==> src/rtl/pushbutton_bank.sv <==
// N-channel pushbutton conditioner: sync, debounce, press/release pulses.
// Optional auto-repeat engine compiled in with `define PB_AUTOREPEAT_EN.
module pushbutton_bank #(
  parameter int N            = 4,
  parameter int DB_CYCLES    = 16,
  parameter int REPEAT_DELAY = 100,
  parameter int REPEAT_RATE  = 20
) (
  input  logic         clk,
  input  logic         rst,
  input  logic [N-1:0] in,
  output logic [N-1:0] level,
  output logic [N-1:0] press,
  output logic [N-1:0] release_p,
  output logic [N-1:0] rpt,
  output logic         any_press
);

  localparam int CW = $clog2(DB_CYCLES) + 1;

  logic [N-1:0]  sync1_q;
  logic [N-1:0]  s_q;
  logic [N-1:0]  deb_q, deb_d;
  logic [CW-1:0] cnt_q [N];
  logic [CW-1:0] cnt_d [N];

  logic [N-1:0]  level_q;
  logic [N-1:0]  press_q, press_d;
  logic [N-1:0]  rel_q, rel_d;
  logic          any_q, any_d;

  logic [N-1:0]  rise, fall, fire;

  always_comb begin
    deb_d = deb_q;
    for (int i = 0; i < N; i++) begin
      cnt_d[i] = cnt_q[i];
      if (s_q[i] == deb_q[i]) begin
        cnt_d[i] = '0;
      end else if (cnt_q[i] == CW'(DB_CYCLES - 1)) begin
        deb_d[i] = s_q[i];
        cnt_d[i] = '0;
      end else begin
        cnt_d[i] = cnt_q[i] + 1'b1;
      end
    end
  end

  // deb_q is the internal decision; level_q trails it by one stage
  // so the edge detect below yields registered one-cycle pulses.
  assign rise = deb_q & ~level_q;
  assign fall = ~deb_q & level_q;

  always_comb begin
    press_d = rise | fire;
    rel_d   = fall;
    any_d   = |press_d;
  end

  always_ff @(posedge clk or negedge rst) begin
    if (!rst) begin
      sync1_q <= '0;
      s_q     <= '0;
      deb_q   <= '0;
      level_q <= '0;
      press_q <= '0;
      rel_q   <= '0;
      any_q   <= 1'b0;
      for (int i = 0; i < N; i++) cnt_q[i] <= '0;
    end else begin
      sync1_q <= in;
      s_q     <= sync1_q;
      deb_q   <= deb_d;
      level_q <= deb_q;
      press_q <= press_d;
      rel_q   <= rel_d;
      any_q   <= any_d;
      for (int i = 0; i < N; i++) cnt_q[i] <= cnt_d[i];
    end
  end

`ifdef PB_AUTOREPEAT_EN
  localparam int RMAX = (REPEAT_DELAY > REPEAT_RATE) ?
                        REPEAT_DELAY : REPEAT_RATE;
  localparam int RW   = $clog2(RMAX) + 1;

  localparam logic [1:0] ST_IDLE  = 2'd0;
  localparam logic [1:0] ST_DELAY = 2'd1;
  localparam logic [1:0] ST_RPT   = 2'd2;

  logic [1:0]    st_q [N];
  logic [1:0]    st_d [N];
  logic [RW-1:0] rc_q [N];
  logic [RW-1:0] rc_d [N];
  logic [N-1:0]  rpt_q;

  always_comb begin
    fire = '0;
    for (int i = 0; i < N; i++) begin
      st_d[i] = st_q[i];
      rc_d[i] = '0;
      unique case (st_q[i])
        ST_IDLE: begin
          if (rise[i]) st_d[i] = ST_DELAY;
        end
        ST_DELAY: begin
          // a pending release wins over a due repeat pulse
          if (fall[i] || !level_q[i]) begin
            st_d[i] = ST_IDLE;
          end else if (rc_q[i] == RW'(REPEAT_DELAY - 1)) begin
            fire[i] = 1'b1;
            st_d[i] = ST_RPT;
          end else begin
            rc_d[i] = rc_q[i] + 1'b1;
          end
        end
        ST_RPT: begin
          if (fall[i] || !level_q[i]) begin
            st_d[i] = ST_IDLE;
          end else if (rc_q[i] == RW'(REPEAT_RATE - 1)) begin
            fire[i] = 1'b1;
          end else begin
            rc_d[i] = rc_q[i] + 1'b1;
          end
        end
        default: st_d[i] = ST_IDLE;
      endcase
    end
  end

  always_ff @(posedge clk or negedge rst) begin
    if (!rst) begin
      rpt_q <= '0;
      for (int i = 0; i < N; i++) begin
        st_q[i] <= ST_IDLE;
        rc_q[i] <= '0;
      end
    end else begin
      rpt_q <= fire;
      for (int i = 0; i < N; i++) begin
        st_q[i] <= st_d[i];
        rc_q[i] <= rc_d[i];
      end
    end
  end

  assign rpt = rpt_q;
`else
  assign fire = '0;
  assign rpt  = '0;
`endif

  assign level     = level_q;
  assign press     = press_q;
  assign release_p = rel_q;
  assign any_press = any_q;

endmodule

==> config.mk <==
export PLATFORM = asap7
export DESIGN_NAME = pushbutton_bank
export DESIGN_NICKNAME = d
export VERILOG_FILES = /design/src/rtl/pushbutton_bank.sv
export SDC_FILE = /design/constraint.sdc
export NUM_CORES = 1
export LEC_CHECK = 0
export BUFFER_PORTS_ARGS = -buffer_cell BUFx4_ASAP7_75t_R
export CORE_MARGIN = 2.5
export CORE_UTILIZATION = 47
export CORNER = BC
export DETAILED_ROUTE_END_ITERATION = 10
export PLACE_DENSITY_LB_ADDON = 0.25
export SYNTH_ARGS = -nofsm -noshare
export SYNTH_HDL_FRONTEND = slang
export SYNTH_SLANG_ARGS = --single-unit
==> constraint.sdc <==
# times in ps, capacitances in fF
create_clock -name clk -period 340 [get_ports clk]
set_input_delay 34 -clock clk [delete_from_list [all_inputs] [get_ports clk]]
set_output_delay 34 -clock clk [all_outputs]
set_load 2 [all_outputs]
==> metrics.md, run 1 <==
| Metric | Value |
|---|---|
| Root buf cell | BUFx2 |
| CTS Buf Count | 5 |
| Non-filler cells, final | 267 |
| Worst-Margin Slew | 99.6 ps |
| Result of the run | finished, final reports clean |
| Global route overflow | 0 |
| Average instance area after synthesis | 0.180 um^2 |
| Leakage dissipation | 0.0137 uW |
| Seq cells post-synth | 45 |
| Period utilisation layout | 45.2% |
| Post-cts sizing count | 0 |
| Inserted Diodes | 0 |
| Port buffer count | 18 |
| Setup TNS after final layout | 0 ps |
| Depth of the CTS H-tree | 2 |
| Standard-cell row count | 26 |
| Nets@finish | 220 |
| Via-per-instance ratio | 5.06 |
| CTS Buffer Depth | 2 |
| Slowest stage cell on the critical path | DFFASRHQNx1 |
| Overall die width | 12.3 um |
| Final wirelength | 370 um |
| Cell Chain, Critical Path | INVx1 > BUFx4 |
| CTS hold repair buffers | 4 |
| Data required, critical path | 306 ps |
| Net switching power of the design | 83.4 uW |
| Die ar. | 152 um^2 |
| RSZ-0062 raised after global routing | no |
| Synth top area share | 67.3% |
| Power share of the clock group | 43.5% |
| Unique cell type count in the Yosys netlist | 17 |
| Final Wtd Congestion | 0.513 |
| HPWL after detailed placement | 285 um |
| Number of slew-limit violations in the final report | 0 |
| Internal power | 210 uW |
| Gate count after technology mapping | 141 |
| Vertical die dimension | 12.3 um |
| Logic pwr share | 9.5% |
| Hold WC Path Type | primary input to flop |
| Max-cap violations | 0 |
| Worst IR Drop VDD | 2.87 mV |
| Warnings, synthesis | 1 |
| Maximum clock frequency | 6510 MHz |
| Cell total after placement | 254 |
| Layout Skew | 4.05 ps |
| Share of the yosys chip area belonging to registers | 67.3% |
| Global-route wire length before repair | 629 um |
| Initial core utilization | 49.5% |
| Residual DRC count | 0 |
| Critical Path Source Type | flop |
| Worst reg2reg setup slack | 200 ps |
| Summed instance area of the synthesized netlist | 25.4 um^2 |
| TritonCTS clock tree | built |
| Fraction of layout instances using a drive strength above 1 | 30.7% |
| Relative slew margins | 68.9% |
| Starting DRT DRC Count | 74 |
| Wire per inst | 1.39 um |
| TritonRoute pass-1 iters | 3 |
| DR vias | 1,351 |
| Reg power frac | 47.1% |
| Vias in the first global route | 1,348 |
| Endpoint arrival time on the critical path | 120 ps |
| Type of destination of the critical path | output pin |
| Clock sinks | 45 |
| Setup violation total in the final timing report | 0 |
| Maximum number of pins on one net before global-route repair | 46 |
| Clock transition at path regs | 29 ps |
| Clock insertion delay at the later pin of the skew report | 40 ps |
| Most frequent cells in the layout | DFFASRHQNx1 (45), TIEHIx1 (45), INVx1 (21), BUFx4 (18), AND2x2 (16) |
| Final min period | 154 ps |
| Cell taking the most area after synthesis | DFFASRHQNx1 |
| M2 WL | 130 um |
| Filler instances | 270 |
| Final antenna-violating net count | 0 |
| Total power per unit cell area | 9230 nW/um^2 |
| Amount of wire on M4 after detailed routing | 35 um |
| Critical-path maximum fanout | 2 |
| Count of endpoints failing hold in the final timing report | 0 |
| Core area | 51.2 um^2 |
| Leading post-synthesis cells by cell area | DFFASRHQNx1 (67%), AND2x2 (5.5%), XOR2x2 (5.1%) |
| Io pins | 23 |
| Wire length on M3 | 192 um |
| Final core utilization | 62.1% |
| Area growth from synthesis to final layout | 25.4% |
| Switching share of total power | 28.4% |
| Buffers inserted during post-CTS setup optimization | 0 |
| Worst Path Class, Setup | flop to output pin |
| GRT Util Overall | 3.18% |
| Largest stage delay on the critical path | 47 ps |
-- worst paths after layout --
path	start	endpoint	cells past startpoint
worst max-delay path	level[0]	level[0]	2
worst min-delay path	in[0]	sync1_q[0]	2
worst max register to register	cnt_q[15]	deb_q[0]	3
worst min register to register	sync1_q[3]	s_q[3]	1
max in group asynchronous	rst	cnt_q[18]	2
min in group asynchronous	rst	release_p[2]	2
-- layout make-up --
| cell class | count | area, um^2 | area share [%] |
|---|---|---|---|
| Tap cell | 52 | 1.52 | 4.77 |
| Timing Repair Buffer | 23 | 2.20 | 6.93 |
| Inverter | 25 | 1.15 | 3.62 |
| Tie cell | 49 | 2.14 | 6.74 |
| Multi-Input combinational cell | 65 | 6.77 | 21.3 |
| Sequential cell | 45 | 17.1 | 53.7 |
| Clock buffer | 8 | 0.948 | 2.98 |
-- power groups by stage --
stage,logic (uW),clock network (uW),registers (uW)
after floorplan,20.3,0,141
after global placement,25.9,0,142
after detailed placement,26.2,0,142
after CTS,27.3,129,138
after global routing,29.4,135,139
final,27.7,128,138
-- cells by family (layout without fill, tap and decap cells) --
| kind of cell | count (synthesis) | count (layout) | share of synthesized area [%] |
|---|---|---|---|
| simple gates | 45 | 45 | 16.3 |
| flops | 45 | 45 | 67.3 |
| xor+xnor | 8 | 8 | 5.06 |
| other cells | 2 | 49 | 0.345 |
| buf+inv | 29 | 56 | 5.69 |
| compound gates | 12 | 12 | 5.29 |
-- stage by stage --
| step | worst slack [ps] | hold slack [ps] | power (uW) | cell area (um^2) |
|---|---|---|---|---|
| global placement | 207 | 31.0 | 168 | 30.5 |
| detailed placement | 203 | 31.7 | 168 | 30.5 |
| CTS | 185 | 5.19 | 295 | 31.7 |
| floorplan | 209 | 17.1 | 162 | 27.4 |
| finish | 186 | 6.33 | 293 | 31.8 |
| global route | 180 | 3.34 | 303 | 31.8 |
-- cells in the mapped netlist, drive strengths merged --
library cell	instances
OR4	5
AND2	16
DFFASRHQN	45
INV	25
AOI21	4
NOR2	4
TIELO	1
OAI21	4
BUF	4
AND3	12
NAND2	4
XOR2	8
OA21	4
OR3	4
TIEHI	1
-- sequential cells by signal, summed over array words and instances (netlist names) --
name,count
any_press,1
cnt_q,20
deb_q,4
level,4
press,4
release_p,4
s_q,4
sync1_q,4
-- critical path: cells and delay by family, from the launching register on --
family	cells	cell delay (ps)
buffers and inverters	2	32
DFF	1	47
-- metal layers --
metal | global-route usage, % | share of wire (%)
M2 | 6.21 | 35
M3 | 6.60 | 52
M4 | 1.76 | 9.5
M5 | 0.860 | 3.0
M6 | 0 | 0
M7 | 0 | 0
Note: power is estimated with default switching activity, not from simulation.
==> run 2, diff against run 1 <==
Settings changed: ABC_AREA set to 1.
Clock period 340 ps to 128 ps, I/O delays scaled along.
==> run 2 against run 1 <==
Compared with the run above: the flow now finishes with violations (setup timing); power increased to 2.7 times the previous value; register-to-register slack got worse by 200 ps; hold slack improved by 3.0 ps; non-clock buffer count increased by 31; cell count increased by 19%; synthesized cell count increased by 13%; first-iteration DRC count decreased by 41%; critical endpoint unchanged; highest routed layer unchanged.
==> metrics.md, run 2 <==
| Metric | Value |
|---|---|
| Area taken by multi-input logic gates | 7.99 um^2 (+18%) |
| Seq cells post-synth | 45 (unchanged) |
| Hold WC Path Type | primary input to flop |
| Most frequent cells in the layout | DFFASRHQNx1 (45), TIEHIx1 (45), INVx1 (33), BUFx3 (22), BUFx2 (19) |
| Reg-to-Reg Start | level[1] |
| Register bank with the most flops | cnt_q |
| Amount of wire on M4 after detailed routing | 34 um (-2.9%) |
| Initial core utilization | 49.3% (-0.21 points) |
| Worst-Margin Slew | 161 ps (+60.9 ps) |
| Largest stage delay on the critical path | 55 ps (+8 ps) |
| Io pins | 23 (unchanged) |
| Gate count after technology mapping | 160 (+13%) |
| Setup violation total in the final timing report | 2 (+2) |
| Result of the run | finished with violations |
| Worst path depth | 2 (unchanged) |
| Maximum clock frequency | 7720 MHz |
| Cell taking the most area after synthesis | DFFASRHQNx1 |
| Worst reg2reg setup slack | 0.4 ps (-200 ps) |
| Most numerous cell types in the synthesized netlist | DFFASRHQNx1 (45), INVx1 (33), AND3x1 (13), NAND2x1 (13), OAI21x1 (9) |
| Overall die width | 12.6 um (+2.1%) |
| Relative slew margins | 49.8% (-19 points) |
| Cell family contributing the most delay on the critical path | flip-flops |
| Critical-path maximum fanout | 2 (unchanged) |
| Worst IR Drop VDD | 7.20 mV (+150%) |
| Max-cap violations | 0 (unchanged) |
| Depth of the CTS H-tree | 2 (unchanged) |
| Non-filler cells, final | 319 (+19%) |
| TritonCTS clock tree | built |
| Worst Path Class, Setup | flop to output pin |
| Critical register-to-register path endpoint | any_press |
| Residual DRC count | 0 (unchanged) |
| HPWL after detailed placement | 283 um (-0.74%) |
| Share of the yosys chip area belonging to registers | 62.7% (-4.5 points) |
| Clock insertion delay at the later pin of the skew report | 40 ps (about the same) |
| Clock transition at path regs | 29 ps (about the same) |
| Total power per unit cell area | 21,600 nW/um^2 (+130%) |
| Number of slew-limit violations in the final report | 0 (unchanged) |
| Nets@finish | 270 (+23%) |
| Unique cell type count in the Yosys netlist | 21 (+4) |
| GRT Util Overall | 3.14% (-0.032 points) |
| Area growth from synthesis to final layout | 34.0% |
| Filler instances | 273 (+1.1%) |
| Critical Path Source Type | flop |
| Data required, critical path | 115 ps (-191 ps) |
| Die ar. | 159 um^2 (+4.3%) |
| Leading post-synthesis cells by cell area | DFFASRHQNx1 (63%), INVx1 (5.3%), NOR2x2 (4.3%) |
| Final min period | 129 ps |
| Core area | 55.1 um^2 (+7.7%) |
| Root buf cell | BUFx2 |
| Final Wtd Congestion | 0.511 (-0.39%) |
| Wire length on M3 | 201 um (+4.7%) |
| Failing checks | setup timing |
| Max FFs per register | 20 (unchanged) |
| Starting DRT DRC Count | 44 (-41%) |
| Count of endpoints failing hold in the final timing report | 0 (unchanged) |
| Cell Chain, Critical Path | INVx4 > BUFx6f |
| Average instance area after synthesis | 0.170 um^2 (-5.5%) |
| CTS Buffer Depth | 2 (unchanged) |
| TritonRoute pass-1 iters | 2 (-1) |
| M2 WL | 145 um (+12%) |
| Inserted Diodes | 0 (unchanged) |
| Capture point of the critical path | level[0] |
| Clock sinks | 45 (unchanged) |
| Via-per-instance ratio | 4.93 (-2.6%) |
| Warnings, synthesis | 1 (unchanged) |
| Final antenna-violating net count | 0 (unchanged) |
| Maximum number of pins on one net before global-route repair | 46 (unchanged) |
| Type of destination of the critical path | output pin |
| Vias in the first global route | 1,496 (+11%) |
| Dominant cell by count in the synthesized netlist | DFFASRHQNx1 |
| Leakage dissipation | 0.0175 uW (+28%) |
| Path depth of the worst reg2reg path | 5 (+2) |
| Synth top area share | 62.7% (-4.5 points) |
| Cell total after placement | 282 (+11%) |
| RSZ-0062 raised after global routing | yes |
| Wire per inst | 1.24 um (-11%) |
| DR vias | 1,572 (+16%) |
| Period utilisation layout | 101% |
| Max layer used | M5 |
| Fraction of layout instances using a drive strength above 1 | 32.5% (+1.8 points) |
| Count of buffer and inverter cells on the critical path | 2 (unchanged) |
| Share of synthesized registers carrying an async set or reset | 100% (unchanged) |
| Endpoint arrival time on the critical path | 117 ps (-3 ps) |
| CP Launch Point | level[0] |
| Vertical die dimension | 12.6 um (+2.1%) |
| Global route overflow | 0 (unchanged) |
| Global-route wire length before repair | 665 um (+5.7%) |
| Standard-cell row count | 27 (+3.8%) |
| Storage cell area | 17.1 um^2 (unchanged) |
| Slowest stage cell on the critical path | DFFASRHQNx1 |
| Tightest hold margin | 9.35 ps (+3.02 ps) |
| CTS Buf Count | 5 (unchanged) |
| Final wirelength | 395 um (+6.8%) |
| Layout Skew | 3.89 ps (-0.155 ps) |
| Prevailing post-synth register cell | DFFASRHQNx1 |
| Port buffer count | 18 (unchanged) |
| Summed instance area of the synthesized netlist | 27.2 um^2 (+7.2%) |
| Min setup slack post-route | -1.47 ps (-188 ps) |
==> run 2: cell count changes after synthesis, moves of 4 or more <==
| cell | delta |
|---|---|
| AND2x2 | -12 |
| INVx1 | +12 |
| NAND2x1 | +9 |
| NOR2x2 | +8 |
| NAND3x1 | +5 |
| OAI21x1 | +5 |
| XOR2x2 | -5 |
| AOI21x1 | -4 |
| INVx2 | -4 |
| NOR2x1 | +4 |
| OA21x2 | -4 |
| OR4x1 | -4 |
==> run 2: cell type report <==
type | instances | area share [%]
flip-flops and latches | 45 | 46.8
multi-input cells | 72 | 21.9
repair buffers | 54 | 13.6
tie cells | 49 | 5.88
inverters | 37 | 4.84
well taps | 54 | 4.32
clock buffers | 8 | 2.60
==> run 2: worst min path at each step <==
| stage | from | endpoint | slack (ps) | cells after the start |
|---|---|---|---|---|
| floorplan | rst | any_press | -4 | 0 |
| global placement | in[1] | sync1_q[1] | 19 | 1 |
| detailed placement | in[3] | sync1_q[3] | 19 | 1 |
| CTS | in[0] | sync1_q[0] | 8 | 4 |
| global route | in[0] | sync1_q[0] | 6 | 4 |
| finish | in[0] | sync1_q[0] | 9 | 4 |
==> run 2: worst register-to-register path: stages, from the launching register on <==
cell,delay [ps]
DFFASRHQNx1,55
INVx4,9
BUFx3,13
BUFx3,13
NOR2x2,8
OR4x1,27
==> run 2: power breakdown <==
group	total, uW	internal (uW)	switching (uW)
clock network	342	176	166
logic	86.4	35.5	50.9
registers	359	344	14.5
total	787	556	231
==> run 2: logic make-up (layout without fill, tap and decap cells) <==
logic type / after synthesis / count (layout) / share of synthesized area [%]
other: 2 / 49 / 0.322
AOI/OAI and AO/OA: 10 / 10 / 4.18
and+or+nand+nor: 58 / 58 / 22.8
DFF: 45 / 45 / 62.7
buffers and inverters: 41 / 99 / 7.56
xor gates and xnor gates: 4 / 4 / 2.41
==> run 2: metal layers <==
layer  up-vias  global-route usage (%)
M7           -                       0
M4          16                    1.35
M6           0                       0
M2         858                    6.59
M5           0                    1.18
M3          71                    6.22
M1         627                       -
==> run 2: stage by stage <==
stage	util (%)	area, um^2	setup WS, ps	TNS (ps)	total power [uW]
after CTS	64.8	35.7	-3.03	-6.23	786
after global routing	66.1	36.5	-7.01	-23.5	811
after detailed placement	59.8	33.0	6.42	0	442
after global placement	59.8	33.0	8.70	0	441
after floorplan	-	29.2	4.04	0	421
final	66.1	36.5	-1.47	-2.60	787
==> run 2: timing repair <==
action,4_1_cts,5_1_grt
hold endpoints to repair,49,0
endpoints found under the setup margin,4,10
pin swaps,0,3
setup buffers,7,8
hold buffers,14,0
resized for setup,7,2
==> run 3, diff against run 2 <==
Settings changed: CORE_MARGIN 2.5 to not set, GPL_TIMING_DRIVEN set to 0.
==> run 3 against run 2 <==
Compared with the run above: the run still ends with setup timing unresolved; critical endpoint unchanged; first-iteration DRC count shrank 52%; largest power group unchanged; clock power shrank 22%; clock skew shrank 0.41 ps; flip-flop and latch count is the same.
==> metrics.md, run 3 (synthesis gave the netlist of run 2 again) <==
| Metric | Value |
|---|---|
| Result of the run | finished with violations |
| Failing checks | setup timing |
| Internal power | 480 uW (-14%) |
| GRT Util Overall | 5.28% (+2.1 points) |
| Critical-path maximum fanout | 2 (unchanged) |
| Reg power frac | 50.1% (+4.5 points) |
| Port buffer count | 18 (unchanged) |
| Vertical die dimension | 9.61 um (-24%) |
| Via-per-instance ratio | 4.85 (-1.5%) |
| Leakage dissipation | 0.0168 uW (-4.0%) |
| Net switching power of the design | 237 uW (+2.5%) |
| Overall die width | 9.61 um (-24%) |
| Data required, critical path | 115 ps (about the same) |
| Standard-cell row count | 27 (unchanged) |
| Period utilisation layout | 101% (about the same) |
| Clock sinks | 45 (unchanged) |
| Nets@finish | 268 (-0.74%) |
| Maximum number of pins on one net before global-route repair | 46 (unchanged) |
| Final wirelength | 338 um (-14%) |
| Amount of wire on M4 after detailed routing | 29 um (-15%) |
| Worst Path Class, Setup | flop to output pin |
| Core area | 55.1 um^2 (unchanged) |
| Area growth from synthesis to final layout | 32.8% |
| Max FFs per register | 20 (unchanged) |
| Die ar. | 92.3 um^2 (-42%) |
| Power share of the clock group | 37.4% (-6.0 points) |
| Total power per unit cell area | 19,900 nW/um^2 (-8.0%) |
| Residual DRC count | 0 (unchanged) |
| M2 WL | 118 um (-19%) |
| Layout Skew | 3.48 ps (-0.414 ps) |
| Switching share of total power | 33.0% (+3.7 points) |
| Initial core utilization | 49.3% (unchanged) |
| Relative slew margins | 54.5% (+4.6 points) |
| CTS Buf Count | 5 (unchanged) |
| Count of endpoints failing hold in the final timing report | 0 (unchanged) |
| RSZ-0062 raised after global routing | yes |
| Clock insertion delay at the later pin of the skew report | 40 ps (about the same) |
| Critical Path Source Type | flop |
| Worst IR Drop VDD | 5.76 mV (-20%) |
| Global route overflow | 0 (unchanged) |
| Clock transition at path regs | 30 ps (about the same) |
| Starting DRT DRC Count | 21 (-52%) |
| Max-cap violations | 0 (unchanged) |
| Non-filler cells, final | 317 (-0.63%) |
| Inserted Diodes | 0 (unchanged) |
| Fraction of layout instances using a drive strength above 1 | 33.1% (+0.63 points) |
| Endpoint arrival time on the critical path | 117 ps (about the same) |
| Number of slew-limit violations in the final report | 0 (unchanged) |
| Setup violation total in the final timing report | 4 (+2) |
| Vias in the first global route | 1,507 (+0.74%) |
| Depth of the CTS H-tree | 2 (unchanged) |
| Wire length on M3 | 177 um (-12%) |
| CTS Buffer Depth | 2 (unchanged) |
| HPWL after detailed placement | 247 um (-13%) |
| Place WS | -0.840 ps (-7.26 ps) |
| Min setup slack post-route | -1.48 ps (-0.00663 ps) |
| Final antenna-violating net count | 0 (unchanged) |
| TritonCTS clock tree | built |
| Wire per inst | 1.07 um (-14%) |
| Final Wtd Congestion | 0.532 (+4.0%) |
| Logic pwr share | 12.5% (+1.5 points) |
| Max layer used | M5 |
| Root buf cell | BUFx2 |
| Hold WC Path Type | primary input to flop |
| Final min period | 129 ps (+0.00663 ps) |
| DR vias | 1,539 (-2.1%) |
| Maximum clock frequency | 7720 MHz (about the same) |
| Total power of the final layout | 717 uW (-8.8%) |
| Most frequent cells in the layout | DFFASRHQNx1 (45), TIEHIx1 (45), INVx1 (31), BUFx2 (23), BUFx3 (16) |
| TritonRoute pass-1 iters | 3 (+1) |
| Cell total after placement | 279 (-1.1%) |
| Register bank with the most flops | cnt_q |
| Global-route wire length before repair | 619 um (-6.9%) |
| Type of destination of the critical path | output pin |
| Io pins | 23 (unchanged) |
| Worst-Margin Slew | 146 ps (-14.9 ps) |
run 3: cell count changes in the layout (fill, tap and decap cells not counted), moves of 2 or more:
| cell | change |
|---|---|
| INVx1 | -2 |
| BUFx2 | +4 |
| INVx2 | +2 |
| BUFx3 | -6 |
run 3: layout make-up:
class | instances | area, um^2
inverters | 37 | 1.79
clock buffers | 6 | 0.539
well taps | 54 | 1.57
clock inverters | 2 | 0.160
plain buffers | 4 | 0.292
repair buffers | 48 | 4.43
tie cells | 49 | 2.14
flip-flops and latches | 45 | 17.1
fillers | 306 | 19.0
multi-input cells | 72 | 8.12
run 3: worst paths after layout:
path	startpoint	end	slack (ps)	cells after the start
setup / recovery	level[0]	level[0]	-1	2
hold / removal	in[2]	sync1_q[2]	9	4
setup reg to reg	cnt_q[10]	cnt_q[13]	-1	3
hold reg to reg	sync1_q[1]	s_q[1]	32	1
max in group asynchronous	rst	sync1_q[3]	73	3
min in group asynchronous	rst	s_q[0]	19	3
run 3: critical path, stage by stage (launching register included):
cell	delay [ps]
DFFASRHQNx1	55
INVx4	9
BUFx6f	12
run 3: repair_timing:
item	in CTS	in global routing
endpoints found under the setup margin	9	16
pin swaps	1	13
hold buffers	14	0
setup buffers	10	6
hold endpoints to repair	49	0
resized for setup	7	4
run 3: metal layers:
metal | up-vias | track usage, %
M1 | 623 | -
M2 | 835 | 10.6
M3 | 67 | 11.0
M4 | 14 | 2.42
M5 | 0 | 1.76
M6 | 0 | 0
M7 | - | 0
run 3: per-stage QoR:
stage               TNS [ps]  hold WS, ps  instance area, um^2  utilization [%]
floorplan                  0        -4.10                 29.2                -
global placement           0         19.0                 32.7             59.3
detailed placement    -0.840         19.1                 32.7             59.3
CTS                    -3.64         8.22                 35.4             64.2
global route           -39.6         6.94                 36.1             65.5
finish                 -3.88         9.32                 36.1             65.5
run 3: power by group through the flow:
stage | Combinational [uW] | Sequential [uW] | Clock, uW
after floorplan | 50.4 | 370 | 0
after global placement | 68.0 | 372 | 0
after detailed placement | 68.7 | 372 | 0
after CTS | 82.1 | 360 | 274
after global routing | 95.4 | 360 | 286
final | 89.7 | 359 | 268
